## src/rtl/vlg_ab_sequencer.sv

```systemverilog
// ============================================================================
// vlg_ab_sequencer : table-driven a/b stimulus sequencer with z_in checking
// Rev 1.0 - initial release
// ============================================================================
`default_nettype none

module vlg_ab_sequencer #(
  parameter int HOLD_CYC = 4,
  parameter int SKEW_CYC = 1
) (
  input  logic       clk,
  input  logic       rst_n,
  input  logic       cfg_we,
  input  logic [2:0] cfg_addr,
  input  logic [2:0] cfg_data,
  input  logic [3:0] cfg_len,
  input  logic       start,
  input  logic       z_in,
  output logic       a,
  output logic       b,
  output logic       busy,
  output logic       done,
  output logic [3:0] err_cnt,
  output logic       err_flag
);

  typedef enum logic [2:0] {
    S_IDLE    = 3'd0,
    S_DRIVE_A = 3'd1,
    S_DRIVE_B = 3'd2,
    S_HOLD    = 3'd3,
    S_DONE    = 3'd4
  } state_t;

  localparam bit         C_HAS_SKEW  = (SKEW_CYC > 0);
  localparam logic [3:0] C_SKEW_LAST = C_HAS_SKEW ? 4'(SKEW_CYC - 1) : 4'd0;
  localparam logic [3:0] C_HOLD_LAST = 4'(HOLD_CYC - 1);

  state_t     r_state;
  logic [2:0] r_tbl [8];
  logic [3:0] r_len;
  logic [2:0] r_idx;
  logic [3:0] r_cnt;

  logic [3:0] w_len_in;
  logic [2:0] w_entry;
  logic [2:0] w_nidx;
  logic [2:0] w_next;
  logic [2:0] w_first;
  logic       w_last;
  logic       w_mismatch;

  assign w_len_in   = (cfg_len > 4'd8) ? 4'd8 : cfg_len;
  assign w_entry    = r_tbl[r_idx];
  assign w_nidx     = r_idx + 3'd1;
  assign w_next     = r_tbl[w_nidx];
  assign w_first    = r_tbl[0];
  assign w_last     = ({1'b0, r_idx} == (r_len - 4'd1));
  assign w_mismatch = (z_in != w_entry[2]);

  always_ff @(posedge clk or negedge rst_n) begin
    if (!rst_n) begin
      r_state  <= S_IDLE;
      r_len    <= 4'd0;
      r_idx    <= 3'd0;
      r_cnt    <= 4'd0;
      a        <= 1'b0;
      b        <= 1'b0;
      busy     <= 1'b0;
      done     <= 1'b0;
      err_cnt  <= 4'd0;
      err_flag <= 1'b0;
      for (int i = 0; i < 8; i++) r_tbl[i] <= 3'd0;
    end else begin
      done <= 1'b0;
      case (r_state)
        S_IDLE: begin
          if (cfg_we) r_tbl[cfg_addr] <= cfg_data;
          if (start) begin
            r_len    <= w_len_in;
            r_idx    <= 3'd0;
            r_cnt    <= 4'd0;
            err_cnt  <= 4'd0;
            err_flag <= 1'b0;
            if (w_len_in == 4'd0) begin
              r_state <= S_DONE;
              done    <= 1'b1;
              a       <= 1'b0;
              b       <= 1'b0;
            end else begin
              busy <= 1'b1;
              a    <= w_first[0];
              if (C_HAS_SKEW) begin
                r_state <= S_DRIVE_A;
              end else begin
                r_state <= S_DRIVE_B;
                b       <= w_first[1];
              end
            end
          end
        end

        S_DRIVE_A: begin
          if (r_cnt == C_SKEW_LAST) begin
            r_state <= S_DRIVE_B;
            r_cnt   <= 4'd0;
            a       <= w_entry[0];
            b       <= w_entry[1];
          end else begin
            r_cnt <= r_cnt + 4'd1;
          end
        end

        S_DRIVE_B: begin
          r_state <= S_HOLD;
          r_cnt   <= 4'd0;
        end

        S_HOLD: begin
          if (r_cnt == C_HOLD_LAST) begin
            // z_in is judged only once both inputs have settled for the full hold
            if (w_mismatch) begin
              err_flag <= 1'b1;
              if (err_cnt != 4'hF) err_cnt <= err_cnt + 4'd1;
            end
            r_cnt <= 4'd0;
            if (w_last) begin
              r_state <= S_DONE;
              done    <= 1'b1;
              busy    <= 1'b0;
              a       <= 1'b0;
              b       <= 1'b0;
            end else begin
              r_idx <= w_nidx;
              a     <= w_next[0];
              if (C_HAS_SKEW) begin
                r_state <= S_DRIVE_A;
              end else begin
                r_state <= S_DRIVE_B;
                b       <= w_next[1];
              end
            end
          end else begin
            r_cnt <= r_cnt + 4'd1;
          end
        end

        S_DONE: begin
          r_state <= S_IDLE;
        end

        default: begin
          r_state <= S_IDLE;
        end
      endcase
    end
  end

endmodule

`default_nettype wire

```

## config.mk

```make
export PLATFORM = ihp-sg13g2
export DESIGN_NAME = vlg_ab_sequencer
export DESIGN_NICKNAME = d
export VERILOG_FILES = /design/src/rtl/vlg_ab_sequencer.sv
export SDC_FILE = /design/constraint.sdc
export NUM_CORES = 1
export LEC_CHECK = 0
export BUFFER_PORTS_ARGS = -buffer_cell sg13g2_buf_2
export CORE_ASPECT_RATIO = 1.25
export CORE_UTILIZATION = 45
export CTS_CLUSTER_SIZE = 5
export DETAILED_ROUTE_END_ITERATION = 10
export PLACE_DENSITY = 0.6
export SETUP_SLACK_MARGIN = 0.4
export SLEW_MARGIN = 25
export SYNTH_ARGS = -nofsm -noshare
export SYNTH_HDL_FRONTEND = slang
export SYNTH_SLANG_ARGS = --single-unit
```

## constraint.sdc

```tcl
create_clock -name clk -period 2.8 [get_ports clk]
set_input_delay 0.14 -clock clk [delete_from_list [all_inputs] [get_ports clk]]
set_output_delay 0.14 -clock clk [all_outputs]
set_load 0.01 [all_outputs]
```

## ihp-sg13g2_excerpts/config.mk

```make
# Some lines of ihp-sg13g2/config.mk
# A value set with ?= is a default, which the design's own settings replace.
export DONT_USE_CELLS += \
sg13g2_lgcp_1 \
sg13g2_sighold \
sg13g2_slgcp_1 \
sg13g2_dfrbp_2
export CORE_MARGIN ?= 17.5
export PLACE_DENSITY ?= 0.65
export MIN_ROUTING_LAYER    ?= Metal2
export MAX_ROUTING_LAYER    ?= Metal5
```

## ihp-sg13g2_excerpts/tech.lef

```lef
# Some lines of ihp-sg13g2/lef/sg13g2_tech.lef
LAYER Metal2
  TYPE ROUTING ;
  DIRECTION VERTICAL ;
  PITCH 0.48 ;
  WIDTH 0.20 ;
END Metal2
LAYER Metal3
  TYPE ROUTING ;
  DIRECTION HORIZONTAL ;
  PITCH 0.42 ;
  WIDTH 0.20 ;
END Metal3
LAYER Metal4
  TYPE ROUTING ;
  DIRECTION VERTICAL ;
  PITCH 0.48 ;
  WIDTH 0.20 ;
END Metal4
LAYER Metal5
  TYPE ROUTING ;
  DIRECTION HORIZONTAL ;
  PITCH 0.42 ;
  WIDTH 0.20 ;
END Metal5
# Some lines of ihp-sg13g2/lef/sg13g2_stdcell.lef
SITE CoreSite
  CLASS CORE ;
  SIZE 0.48 BY 3.78 ;
END CoreSite
```

## ihp-sg13g2_excerpts/setRC.tcl

```tcl
# Some lines of ihp-sg13g2/setRC.tcl
# Resistance in kohm and capacitance in pF, per um of wire. Final timing uses extracted values instead.
set_layer_rc -layer Metal2 -resistance 2.53519E-03 -capacitance 1.69121E-04
set_layer_rc -layer Metal3 -resistance 1.54329E-03 -capacitance 1.82832E-04
set_layer_rc -layer Metal4 -resistance 6.31424E-04 -capacitance 1.66454E-04
set_layer_rc -layer Metal5 -resistance 6.84051E-04 -capacitance 8.57431E-05
set_wire_rc -signal -resistance 2.07259E-03 -capacitance 1.73072E-04
set_wire_rc -clock -resistance 2.48603E-03 -capacitance 1.44812E-04
```

## ihp-sg13g2_excerpts/cells.lib

```liberty
/* Excerpt of the cell library that the flow read, with its values unchanged. Cells: for some kinds
   of gate, the type with the most instances after synthesis of the first run. It also covers part
   of the worst setup path after synthesis of the first run. Delay tables are given for some arcs of
   that path, cut to the rows and columns near its slews and loads. The other tables are samples,
   cut to their first index points. Everything else is left out. */
/* ihp-sg13g2/lib/sg13g2_stdcell_typ_1p20V_25C.lib */
library (sg13g2_stdcell_typ_1p20V_25C) {
  delay_model : table_lookup;
  capacitive_load_unit (1,pf);
  leakage_power_unit : "1pW";
  time_unit : "1ns";
  voltage_unit : "1V";
  nom_temperature : 25;
  nom_voltage : 1.2;
  operating_conditions (sg13g2_stdcell_typ_1p20V_25C) {
    process : 1;
    temperature : 25;
    voltage : 1.2;
  }
  lu_table_template (TIMING_DELAY_7x7ds1) {
    variable_1 : input_net_transition;
    variable_2 : total_output_net_capacitance;
  }
  power_lut_template (passive_POWER_7x1ds1) {
    variable_1 : input_transition_time;
  }
  cell (sg13g2_dfrbpq_1) {
    area : 48.9888;
    cell_leakage_power : 510.516;
    pin (Q) {
      direction : "output";
      function : "IQ";
    }
    pin (CLK) {
      direction : "input";
      capacitance : 0.00276968;
      internal_power () {
        rise_power (passive_POWER_7x1ds1) {
          index_1 ("0.0186, 0.0966, 0.174");
          values ( \
            "0.0110468, 0.0106605, 0.0106869" \
          );
        }
      }
    }
    pin (D) {
      direction : "input";
      capacitance : 0.00141962;
    }
    pin (RESET_B) {
      direction : "input";
      capacitance : 0.00508666;
    }
    ff (IQ,IQN) {
      clear : "RESET_B'";
      clocked_on : "CLK";
      next_state : "D";
    }
  }
  cell (sg13g2_mux2_1) {
    area : 18.144;
    cell_leakage_power : 246.339;
    pin (X) {
      direction : "output";
      function : "(!S*A0)+(S*A1)";
      timing () {
        related_pin : "A1";
        timing_sense : positive_unate;
        timing_type : combinational;
        cell_fall (TIMING_DELAY_7x7ds1) {
          index_1 ("0.0186, 0.0966");
          index_2 ("0.001, 0.0234");
          values ( \
            "0.0969935, 0.171768", \
            "0.128675, 0.204437" \
          );
        }
      }
    }
    pin (A0) {
      direction : "input";
      capacitance : 0.00278055;
    }
    pin (A1) {
      direction : "input";
      capacitance : 0.00288461;
    }
    pin (S) {
      direction : "input";
      capacitance : 0.00505031;
    }
  }
  cell (sg13g2_nand2_1) {
    area : 7.2576;
    cell_leakage_power : 81.2456;
    pin (Y) {
      direction : "output";
      function : "!(A*B)";
    }
    pin (A) {
      direction : "input";
      capacitance : 0.00288593;
    }
    pin (B) {
      direction : "input";
      capacitance : 0.00297812;
    }
  }
  cell (sg13g2_nand4_1) {
    area : 10.8864;
    pin (Y) {
      direction : "output";
      function : "!(A*B*C*D)";
      timing () {
        related_pin : "D";
        timing_sense : negative_unate;
        timing_type : combinational;
        cell_fall (TIMING_DELAY_7x7ds1) {
          index_1 ("0.0186, 0.0966, 0.174");
          index_2 ("0.001, 0.0234, 0.039");
          values ( \
            "0.0829563, 0.26089, 0.383439", \
            "0.108794, 0.289985, 0.412895", \
            "0.1265, 0.313436, 0.436884" \
          );
        }
      }
    }
    pin (A) {
      direction : "input";
      capacitance : 0.00287103;
    }
    pin (B) {
      direction : "input";
      capacitance : 0.00301034;
    }
    pin (C) {
      direction : "input";
      capacitance : 0.00302907;
    }
    pin (D) {
      direction : "input";
      capacitance : 0.00299934;
    }
  }
  cell (sg13g2_o21ai_1) {
    area : 9.072;
    cell_leakage_power : 126.64;
    pin (Y) {
      direction : "output";
      function : "!((A1+A2)*B1)";
      timing () {
        related_pin : "A2";
        timing_sense : negative_unate;
        timing_type : combinational;
        cell_rise (TIMING_DELAY_7x7ds1) {
          index_1 ("0.0966, 0.174");
          index_2 ("0.001, 0.0234");
          values ( \
            "0.0878974, 0.251992", \
            "0.108542, 0.286795" \
          );
        }
      }
    }
    pin (A1) {
      direction : "input";
      capacitance : 0.00337155;
    }
    pin (A2) {
      direction : "input";
      capacitance : 0.0033406;
    }
    pin (B1) {
      direction : "input";
      capacitance : 0.00320963;
    }
  }
  cell (sg13g2_xor2_1) {
    area : 14.5152;
    pin (X) {
      direction : "output";
      function : "(A^B)";
      timing () {
        related_pin : "B";
        timing_sense : non_unate;
        timing_type : combinational;
        cell_rise (TIMING_DELAY_7x7ds1) {
          index_1 ("0.0186, 0.0966");
          index_2 ("0.001, 0.0234");
          values ( \
            "0.0503842, 0.183117", \
            "0.0767082, 0.215298" \
          );
        }
      }
    }
    pin (A) {
      direction : "input";
      capacitance : 0.00574527;
    }
    pin (B) {
      direction : "input";
      capacitance : 0.00513561;
    }
  }
}
```

==> The excerpt's cells in the synthesized netlist of the first run <==
{ "synth_cells_by_type": {"columns": ["cell", "n", "total_area_um2"], "rows": [
  ["dfrbpq_1", 47, 2302.5],
  ["mux2_1", 29, 526.2],
  ["nand2_1", 18, 130.6],
  ["o21ai_1", 15, 136.1],
  ["nand4_1", 4, 43.5],
  ["xor2_1", 2, 29.0],
  ["other types (25)", 122, 1440.4],
  ["total", 237, 4608.3]
]} }

==> Slew, load and delay along the worst setup path after synthesis of the first run <==
OpenSTA, ideal clock, no wires.
{ "synth_path_start": {"path_kind": "register to register", "launch_clock_arrival_ns": 0.0000} }
{ "synth_path_arcs": {"columns": ["cell", "arc", "edges", "input_slew_ns", "load_cap_pF", "cell_delay_ns", "out_arrival_ns"], "rows": [
  ["dfrbpq_1", "CLK -> Q", "rise -> rise", 0.0000, 0.0252, 0.2176, 0.2176],
  ["mux4_1", "S0 -> X", "rise -> fall", 0.1105, 0.0028, 0.2456, 0.4632],
  ["mux2_1", "A1 -> X", "fall -> fall", 0.0385, 0.0050, 0.1186, 0.5818],
  ["xor2_1", "B -> X", "fall -> rise", 0.0414, 0.0154, 0.1446, 0.7264],
  ["nand4_1", "D -> Y", "rise -> fall", 0.1540, 0.0063, 0.1659, 0.8923],
  ["o21ai_1", "A2 -> Y", "fall -> rise", 0.1170, 0.0033, 0.1106, 1.0029],
  ["o21ai_1", "B1 -> Y", "rise -> fall", 0.0836, 0.0014, 0.0500, 1.0529]
]} }
{ "synth_capture": {"arrival_ns": 1.0529, "t_required_ns": 2.6755, "slack_ns": 1.6226} }

==> results_dict.tcl, run 1 <==
set metrics [dict create \
    critical_path.max_fanout 7 \
    postSynthAreaPerCell_um2 19.4 \
    critPathSlowestCell "dfrbpq_1" \
    cellPowerDensity_nw_per_um2 446 \
    power.total_mw 2.22 \
    cts_setup_buffers 0 \
    cts_resized 0 \
    max-vdd-ir-drop_uv 2160 \
    die_h_um 148 \
    clk_latency_ns 0.23 \
    tns_ns 0 \
    grt_util_all_layers 0.0608 \
    htreeDepth 3 \
    drt_iter0_markers 87 \
    cts_buffers 9 \
    antenna_cells 0 \
    hold_viol 0 \
    cp.arrival_ns 1.55 \
    antenna_found_initial 0 \
    grt_max_degree 9 \
    cts_sinks 47 \
    crit_top_cell "o21ai_1" \
    netlist_area_um2 4610 \
    p_leak_nw 329 \
    cts_buffer_depth 2 \
    ys_types 31 \
    relSlewSlack 0.838 \
    start_kind "register" \
    finClkSkew_ns 0.00552 \
    totalWireLength_mm 7.52 \
    rows 29 \
    cpPeakStageDelay_ns 0.24 \
    fin_crit_sh 0.511 \
    final_cell_mix "47 x dfrbpq_1, 29 x mux2_1, 23 x buf_2" \
    taps 0 \
    path_class "reg -> reg" \
    fin_nets 293 \
    ys_warn_count 1 \
    root_buffer "buf_4" \
    cts_hold_buf 0 \
    gp_congestion 0.488 \
    fin_crit_ns 1.43 \
    hold_path_class "in -> reg" \
    drc 0 \
    worst_pin_slew_ns 0.407 \
    layout-drive-gt1-share 0.141 \
    cap_violations 0 \
    grt_pass1_wl_mm 12.3 \
    firstDrtPassIters 4 \
    die-area_um2 18600 \
    fanout_violations 0 \
    rsz0062_at_grt "no" \
    start_util 0.466 \
    status "finished clean" \
    port_buffers 23 \
    syn2layout_area_growth_pct 8.03 \
    vias_per_cell 6.67 \
    slew_viol_final 0 \
    synth_seq_cells 47 \
    grt_pass1_vias 1896 \
    cp_data_required_time_ns 2.91 \
    syn-num-nets 252 \
    max_freq_mhz 699 \
    clk_pin_slew_ns 0.04 \
    dp_hpwl_mm 5.74 \
    synthCells 237 \
    worstPathCellList "buf_1, nor2b_2, nand2_1, nor4_2, nand4_1, o21ai_1, o21ai_1" \
    cts_tree "built" \
    synth-main-ff-cell "dfrbpq_1" \
    grt-ovfl-total 0 \
    die_width_um 126 \
    pin_count 24 \
    end_kind "register" \
    setup-violations-final 0 \
    vias 1848 \
    wl_per_cell_um 27.1 \
    ys_seq_area_frac 0.500 \
    coreArea_um2 9890 \
    final_common_cell "dfrbpq_1" \
    drtAntennaViolNets 0 \
]
metrics by stage:
step	utilization	hold slack, ns	setup WS [ns]	instance area [um^2]	cells
2_1_floorplan	-	0.237	1.62	4610	237
3_3_place_gp	0.490	0.280	1.43	4840	267
3_5_place_dp	0.490	0.282	1.39	4840	267
4_1_cts	0.503	0.0869	1.37	4980	277
5_1_grt	0.503	0.0699	1.18	4980	277
6_report	0.503	0.0962	1.37	4980	277
worst max-delay path, delay by kind of cell, from the launching register on:
| family | cells | cell delay [ns] |
|---|---|---|
| buffers and inverters | 1 | 0.17 |
| and+or+nand+nor | 4 | 0.73 |
| DFF | 1 | 0.24 |
| AOI/OAI and AO/OA | 2 | 0.17 |
flip-flops by register name (all words and copies together) (netlist names):
register / count
err_flag: 1
done: 1
r_cnt: 4
busy: 1
r_idx: 3
a: 1
b: 1
err_cnt: 4
w_first: 3
r_state: 3
r_tbl: 21
r_len: 4
report_power, final:
part	switching, mW	internal, mW	total (mW)
Sequential	0.126	1.21	1.34
Clock	0.145	0.119	0.265
Combinational	0.275	0.343	0.619
Total	0.546	1.68	2.22
cell families after synthesis:
group,after synthesis,synth area share
flip-flops,47,0.500
buffers and inverters,19,0.0315
AND/OR/NAND/NOR,90,0.187
multiplexers,37,0.180
XOR/XNOR,5,0.0157
AO/OA/AOI/OAI,39,0.0862
Yosys cell counts (4+ instances only):
cell,instances,share of area
buf_2,5,0.0098
mux4_1,8,0.066
nand2_1,18,0.028
a21oi_1,10,0.020
nor3_1,8,0.016
a22oi_1,6,0.014
inv_1,10,0.012
a21o_1,6,0.017
o21ai_1,15,0.030
nand2b_1,9,0.018
nand3_1,12,0.024
nor3_2,4,0.014
dfrbpq_1,47,0.50
mux2_1,29,0.11
nor4_1,4,0.0094
nor2_1,10,0.016
and2_1,8,0.016
nand4_1,4,0.0094
worst paths after layout:
check	startpoint	end	slack, ns	cells past startpoint
setup / recovery	r_state[0]	err_cnt[2]	1.37	7
hold / removal	cfg_len[2]	r_len[2]	0.1	3
setup reg to reg	r_state[0]	err_cnt[2]	1.37	7
hold reg to reg	err_flag	err_flag	0.29	2
max in group asynchronous	rst_n	b	2.15	3
min in group asynchronous	rst_n	r_idx[0]	0.13	1
per-layer routing:
layer,up-vias,wire (um),global-route usage
Metal3,19,3130,0.0857
Metal2,840,4260,0.168
Metal5,-,0,0
Metal1,989,-,-
Metal4,0,127,0
cell type report:
class	instances	area, um^2
flip-flops and latches	47	2300
repair buffers	39	325
fillers	563	4910
inverters	10	54.4
clock inverters	1	5.44
clock buffers	9	131
multi-input cells	171	2160
Power figures use the tool's default switching activity.
==> run 2, diff against run 1 <==
- clock period: 2.8 -> 1.4 ns (I/O delays scaled with it)
==> results_dict.tcl, run 2 (synthesized netlist as in run 1, its figures left out) <==
set metrics [dict create \
    r2r_start "r_idx[0]" \
    pin_count 24 \
    slew_viol_final 0 \
    grt-ovfl-total 0 \
    start_util 0.466 \
    tns_ns 0 \
    cellPowerDensity_nw_per_um2 875 \
    vias 2107 \
    grt_util_all_layers 0.0658 \
    fin_nets 343 \
    r2r_cells 6 \
    drtAntennaViolNets 0 \
    final_common_cell "buf_1" \
    grt_max_degree 9 \
    status "finished clean" \
    layout-drive-gt1-share 0.270 \
    critical_path_depth 6 \
    fanout_violations 0 \
    hold_path_class "in -> reg" \
    crit_top_cell "o21ai_1" \
    fin_crit_sh 0.829 \
    end_kind "register" \
    firstDrtPassIters 4 \
    taps 0 \
    fin_ws_ns 0.239 \
    port_buffers 23 \
    cts_buffers 9 \
    hold_viol 0 \
    setup-violations-final 0 \
    post-route-util 0.572 \
    clk_pin_slew_ns 0.04 \
    coreArea_um2 9890 \
    p_sw_mw 1.25 \
    die_h_um 148 \
    cp-startpoint "r_idx[0]" \
    r2r_slack_ns 0.24 \
    p_clk_frac 0.119 \
    htreeDepth 3 \
    cts_hold_buf 0 \
    worst_pin_slew_ns 0.424 \
    wl_metal3_mm 3.40 \
    root_buffer "buf_4" \
    dp_hpwl_mm 5.99 \
    p_leak_nw 293 \
    cp_top_family "multiplexers" \
    cts_buffer_depth 2 \
    rsz0062_at_grt "yes" \
    largest_reg_flops 21 \
    largest_register "r_tbl" \
    max_freq_mhz 862 \
    critical_path.max_fanout 5 \
    relSlewSlack 0.831 \
    totalWireLength_mm 8.61 \
    antenna_found_initial 0 \
    max-vdd-ir-drop_uv 8620 \
    finClkSkew_ns 0.00726 \
    intPower_mw 3.70 \
    worst_hold_slack_ns 0.0270 \
    rows 29 \
    cp_data_required_time_ns 1.51 \
    path_class "reg -> reg" \
    vias_per_cell 6.33 \
    grt_pass1_wl_mm 13.5 \
    seqPwrFrac 0.547 \
    crit_end "err_cnt[2]" \
    pwr-share-comb 0.334 \
    die_width_um 126 \
    cts_tree "built" \
    gp_congestion 0.481 \
    clk_latency_ns 0.23 \
    wl_metal4_um 389 \
    worstPathCellList "mux4_1, mux2_1, xor2_1, nand4_1, o21ai_1, o21ai_1" \
    wl_per_cell_um 25.9 \
    drc 0 \
    syn2layout_area_growth_pct 22.7 \
    wl_metal2_mm 4.82 \
    cts_sinks 47 \
    antenna_cells 0 \
    start_kind "register" \
    cp.arrival_ns 1.27 \
    die-area_um2 18600 \
    cap_violations 0 \
    pre_cts_ws_ns 0.170 \
    cpPeakStageDelay_ns 0.23 \
    fin_crit_ns 1.16 \
    grt_pass1_vias 2022 \
    num-fill-cells 552 \
    netSwitchingFraction 0.253 \
    final_cell_mix "53 x buf_1, 34 x dfrbpq_1, 30 x buf_2" \
    drt_iter0_markers 114 \
    r2r-end "err_cnt[2]" \
    cp.buffers_inverters 0 \
    critPathSlowestCell "dfrbpq_2" \
]
==> run 2: cell types whose count changed in the layout (fill, tap and decap cells not counted), sizes merged <==
cell	change
buf	+56
==> run 2: final cells by class <==
| class | instances | area (um^2) | area share |
|---|---|---|---|
| Multi-Input combinational cell | 171 | 2240 | 0.396 |
| Sequential cell | 47 | 2330 | 0.411 |
| Inverter | 10 | 54.4 | 0.00962 |
| Timing Repair Buffer | 89 | 855 | 0.151 |
| Clock inverter | 1 | 5.44 | 0.000962 |
| Clock buffer | 15 | 174 | 0.0308 |
==> run 2: worst register-to-register path: stages (launching register included) <==
cell      delay, ns
dfrbpq_2       0.23
mux4_1         0.24
mux2_1         0.13
xor2_1         0.13
nand4_1        0.14
o21ai_1        0.12
o21ai_1        0.05
==> run 2: stage by stage <==
step | power (mW) | cells | area, um^2
floorplan | 3.68 | 237 | 4640
global placement | 3.96 | 270 | 4880
detailed placement | 3.97 | 270 | 4880
CTS | 4.74 | 309 | 5370
global route | 5.24 | 333 | 5660
finish | 4.95 | 333 | 5660
==> run 2: power groups by stage <==
stage | clock [mW] | sequential [mW] | combinational (mW)
floorplan | 0 | 2.65 | 1.03
global placement | 0 | 2.72 | 1.24
detailed placement | 0 | 2.73 | 1.24
finish | 0.591 | 2.71 | 1.65
global route | 0.666 | 2.76 | 1.81
CTS | 0.606 | 2.71 | 1.42
==> run 2: worst min path at each step <==
stage / cells past startpoint / from / endpoint / slack [ns]
after detailed placement: 3 / cfg_len[1] / r_len[1] / 0.26
after global placement: 3 / cfg_len[2] / r_len[2] / 0.26
after floorplan: 0 / rst_n / a / 0.17
after global routing: 3 / cfg_len[2] / r_len[2] / 0.01
final: 3 / cfg_len[2] / r_len[2] / 0.03
after CTS: 3 / cfg_len[2] / r_len[2] / 0.02
==> run 2: timing repair <==
action | 4_1_cts | 5_1_grt
pin swaps | 18 | 22
gates resized for setup | 30 | 16
endpoints found under the setup margin | 43 | 43
setup buffers | 23 | 24
==> run 2: layer usage <==
metal	GRT usage	part of all wire
Metal3	0.0880	0.39
Metal4	0.00308	0.045
Metal5	0	0
Metal2	0.185	0.56
==> run 3, diff against run 2 <==
- ABC_AREA: not set -> 1
- PLACE_DENSITY: 0.6 -> 0.63
- clock period: 1.4 -> 1.01 ns (I/O delays scaled with it)
==> results_dict.tcl, run 3 <==
set metrics [dict create \
    final_common_cell "buf_1" \
    wl_per_cell_um 22.5 \
    start_kind "register" \
    fin_crit_sh 1.12 \
    firstDrtPassIters 4 \
    fin_ws_ns -0.126 \
    synthCells 305 \
    post-route-util 0.612 \
    crit_top_cell "nand2_2" \
    wl_metal4_um 394 \
    synthTopCellsByArea "dfrbpq_1 51%, nand2_1 11%, o21ai_1 7.6%" \
    clk_pin_slew_ns 0.05 \
    coreArea_um2 9730 \
    cp.buffers_inverters 3 \
    rsz0062_at_grt "yes" \
    cp.arrival_ns 1.25 \
    cts_buffer_depth 2 \
    drtAntennaViolNets 0 \
    largest_register "r_tbl" \
    path_class "reg -> reg" \
    placed_area_um2 5230 \
    worstPathCellList "inv_4, nor2_2, nand2_2, nor2b_2, nand2_2, nand2_2, nand2_2, nand3_1, buf_1, buf_1, a21oi_2, nor2_2" \
    wl_metal2_mm 5.64 \
    critPathSlowestCell "dfrbpq_2" \
    finClkSkew_ns 0.00964 \
    cts_tree "built" \
    root_buffer "buf_4" \
    synth-main-ff-cell "dfrbpq_1" \
    grt-ovfl-total 0 \
    rows 29 \
    yosysTopAreaCellShare 0.511 \
    status "finished with violations" \
    grt_util_all_layers 0.0736 \
    grt_pass1_wl_mm 14.9 \
    syn2layout_area_growth_pct 32.2 \
    design_area_um2 5960 \
    drc 0 \
    die-area_um2 18300 \
    cts_sinks 47 \
    end_kind "register" \
    ys_warn_count 1 \
    fin_crit_ns 1.14 \
    critical_path.max_fanout 8 \
    power.total_mw 7.57 \
    die_width_um 125 \
    start_util 0.463 \
    taps 0 \
    hold_viol 0 \
    cap_violations 0 \
    largest_reg_flops 21 \
    port_buffers 23 \
    ys_seq_area_frac 0.511 \
    fanout_violations 0 \
    cp_top_family "simple AND/OR/NAND/NOR gates" \
    relSlewSlack 0.903 \
    antenna_cells 0 \
    wl_metal3_mm 3.69 \
    pre_cts_ws_ns -0.137 \
    violations "setup timing" \
    final_cell_mix "67 x buf_1, 43 x nand2_1, 38 x o21ai_1" \
    htreeDepth 3 \
    setup-violations-final 47 \
    antenna_found_initial 0 \
    synthTopCellsByCount "67 x nand2_1, 47 x dfrbpq_1, 38 x o21ai_1" \
    slew_viol_final 0 \
    syn-num-nets 320 \
    layout-drive-gt1-share 0.339 \
    die_h_um 147 \
    yosysMostFrequentCell "nand2_1" \
    totalWireLength_mm 9.72 \
    clk_latency_ns 0.24 \
    grt_max_degree 9 \
    grt_pass1_vias 2429 \
    worst_pin_slew_ns 0.244 \
    vias_per_cell 5.73 \
    netlist_area_um2 4510 \
    cts_buffers 9 \
    gp_congestion 0.457 \
    max_freq_mhz 880 \
    synth_top_area_cell "dfrbpq_1" \
    cp_data_required_time_ns 1.12 \
    dp_hpwl_mm 6.98 \
    pin_count 24 \
    synth_seq_cells 47 \
    hold_path_class "in -> reg" \
    drt_iter0_markers 137 \
    fin_nets 443 \
    cpPeakStageDelay_ns 0.26 \
    postSynthAreaPerCell_um2 14.8 \
    ys_types 26 \
    max-vdd-ir-drop_uv 9920 \
    p_leak_nw 266 \
    vias 2479 \
    cellPowerDensity_nw_per_um2 1270 \
]
[run 3: cell type report]
cell class,count,area [um^2]
Fill cell,544,3770
Multi-Input combinational cell,220,2110
Clock inverter,1,5.44
Clock buffer,15,174
Inverter,36,232
Sequential cell,47,2330
Timing Repair Buffer,114,1110
[run 3: path summary, 6_finish.rpt]
path,start,endpoint,slack (ns),cells past startpoint
max reg2reg,r_idx[1],err_flag,-0.13,12
max,r_idx[1],err_flag,-0.13,12
min,cfg_len[3],r_len[3],0.04,3
min reg2reg,r_tbl[4],r_tbl[4],0.30,2
min in group asynchronous,rst_n,a,0.07,1
max in group asynchronous,rst_n,r_tbl[16],0.61,3
[run 3: logic make-up (layout without fill, tap and decap cells)]
family / after synthesis / after routing / synth area share
xor gates and xnor gates: 2 / 2 / 0.00644
AOI/OAI and AO/OA: 59 / 59 / 0.122
and+or+nand+nor: 159 / 159 / 0.297
buffers and inverters: 38 / 166 / 0.0632
DFF: 47 / 47 / 0.511
[run 3: where the power goes]
part | internal [mW] | switching [mW] | total [mW]
registers | 3.57 | 0.412 | 3.98
clock network | 0.398 | 0.447 | 0.846
logic | 1.34 | 1.40 | 2.75
total | 5.31 | 2.26 | 7.57
[run 3: worst min-delay path: cells and delay by family]
kind            cells  cell delay, ns
buf+inv             1            0.06
compound gates      1            0.04
simple gates        1            0.05
[run 3: per-stage QoR]
step | TNS, ns | std cells | hold WS [ns]
finish | -3.51 | 433 | 0.0360
global route | -7.83 | 433 | 0.0167
CTS | -1.09 | 418 | 0.00394
detailed placement | -1.51 | 388 | 0.227
global placement | -0.894 | 388 | 0.229
floorplan | -0.419 | 305 | 0.148
[run 3: what timing repair did]
| item | 4_1_cts | 5_1_grt |
|---|---|---|
| setup buffers | 11 | 15 |
| hold buffers | 3 | 0 |
| resized for setup | 27 | 43 |
| endpoints found under the hold margin | 3 | 0 |
| setup endpoints to repair | 52 | 55 |
| pin swaps | 19 | 17 |
[run 3: routing by layer]
layer | up-vias | global-route usage | part of all wire
Metal5 | - | 0 | 0
Metal1 | 1300 | - | -
Metal4 | 0 | 0.00129 | 0.041
Metal3 | 51 | 0.101 | 0.38
Metal2 | 1128 | 0.207 | 0.58
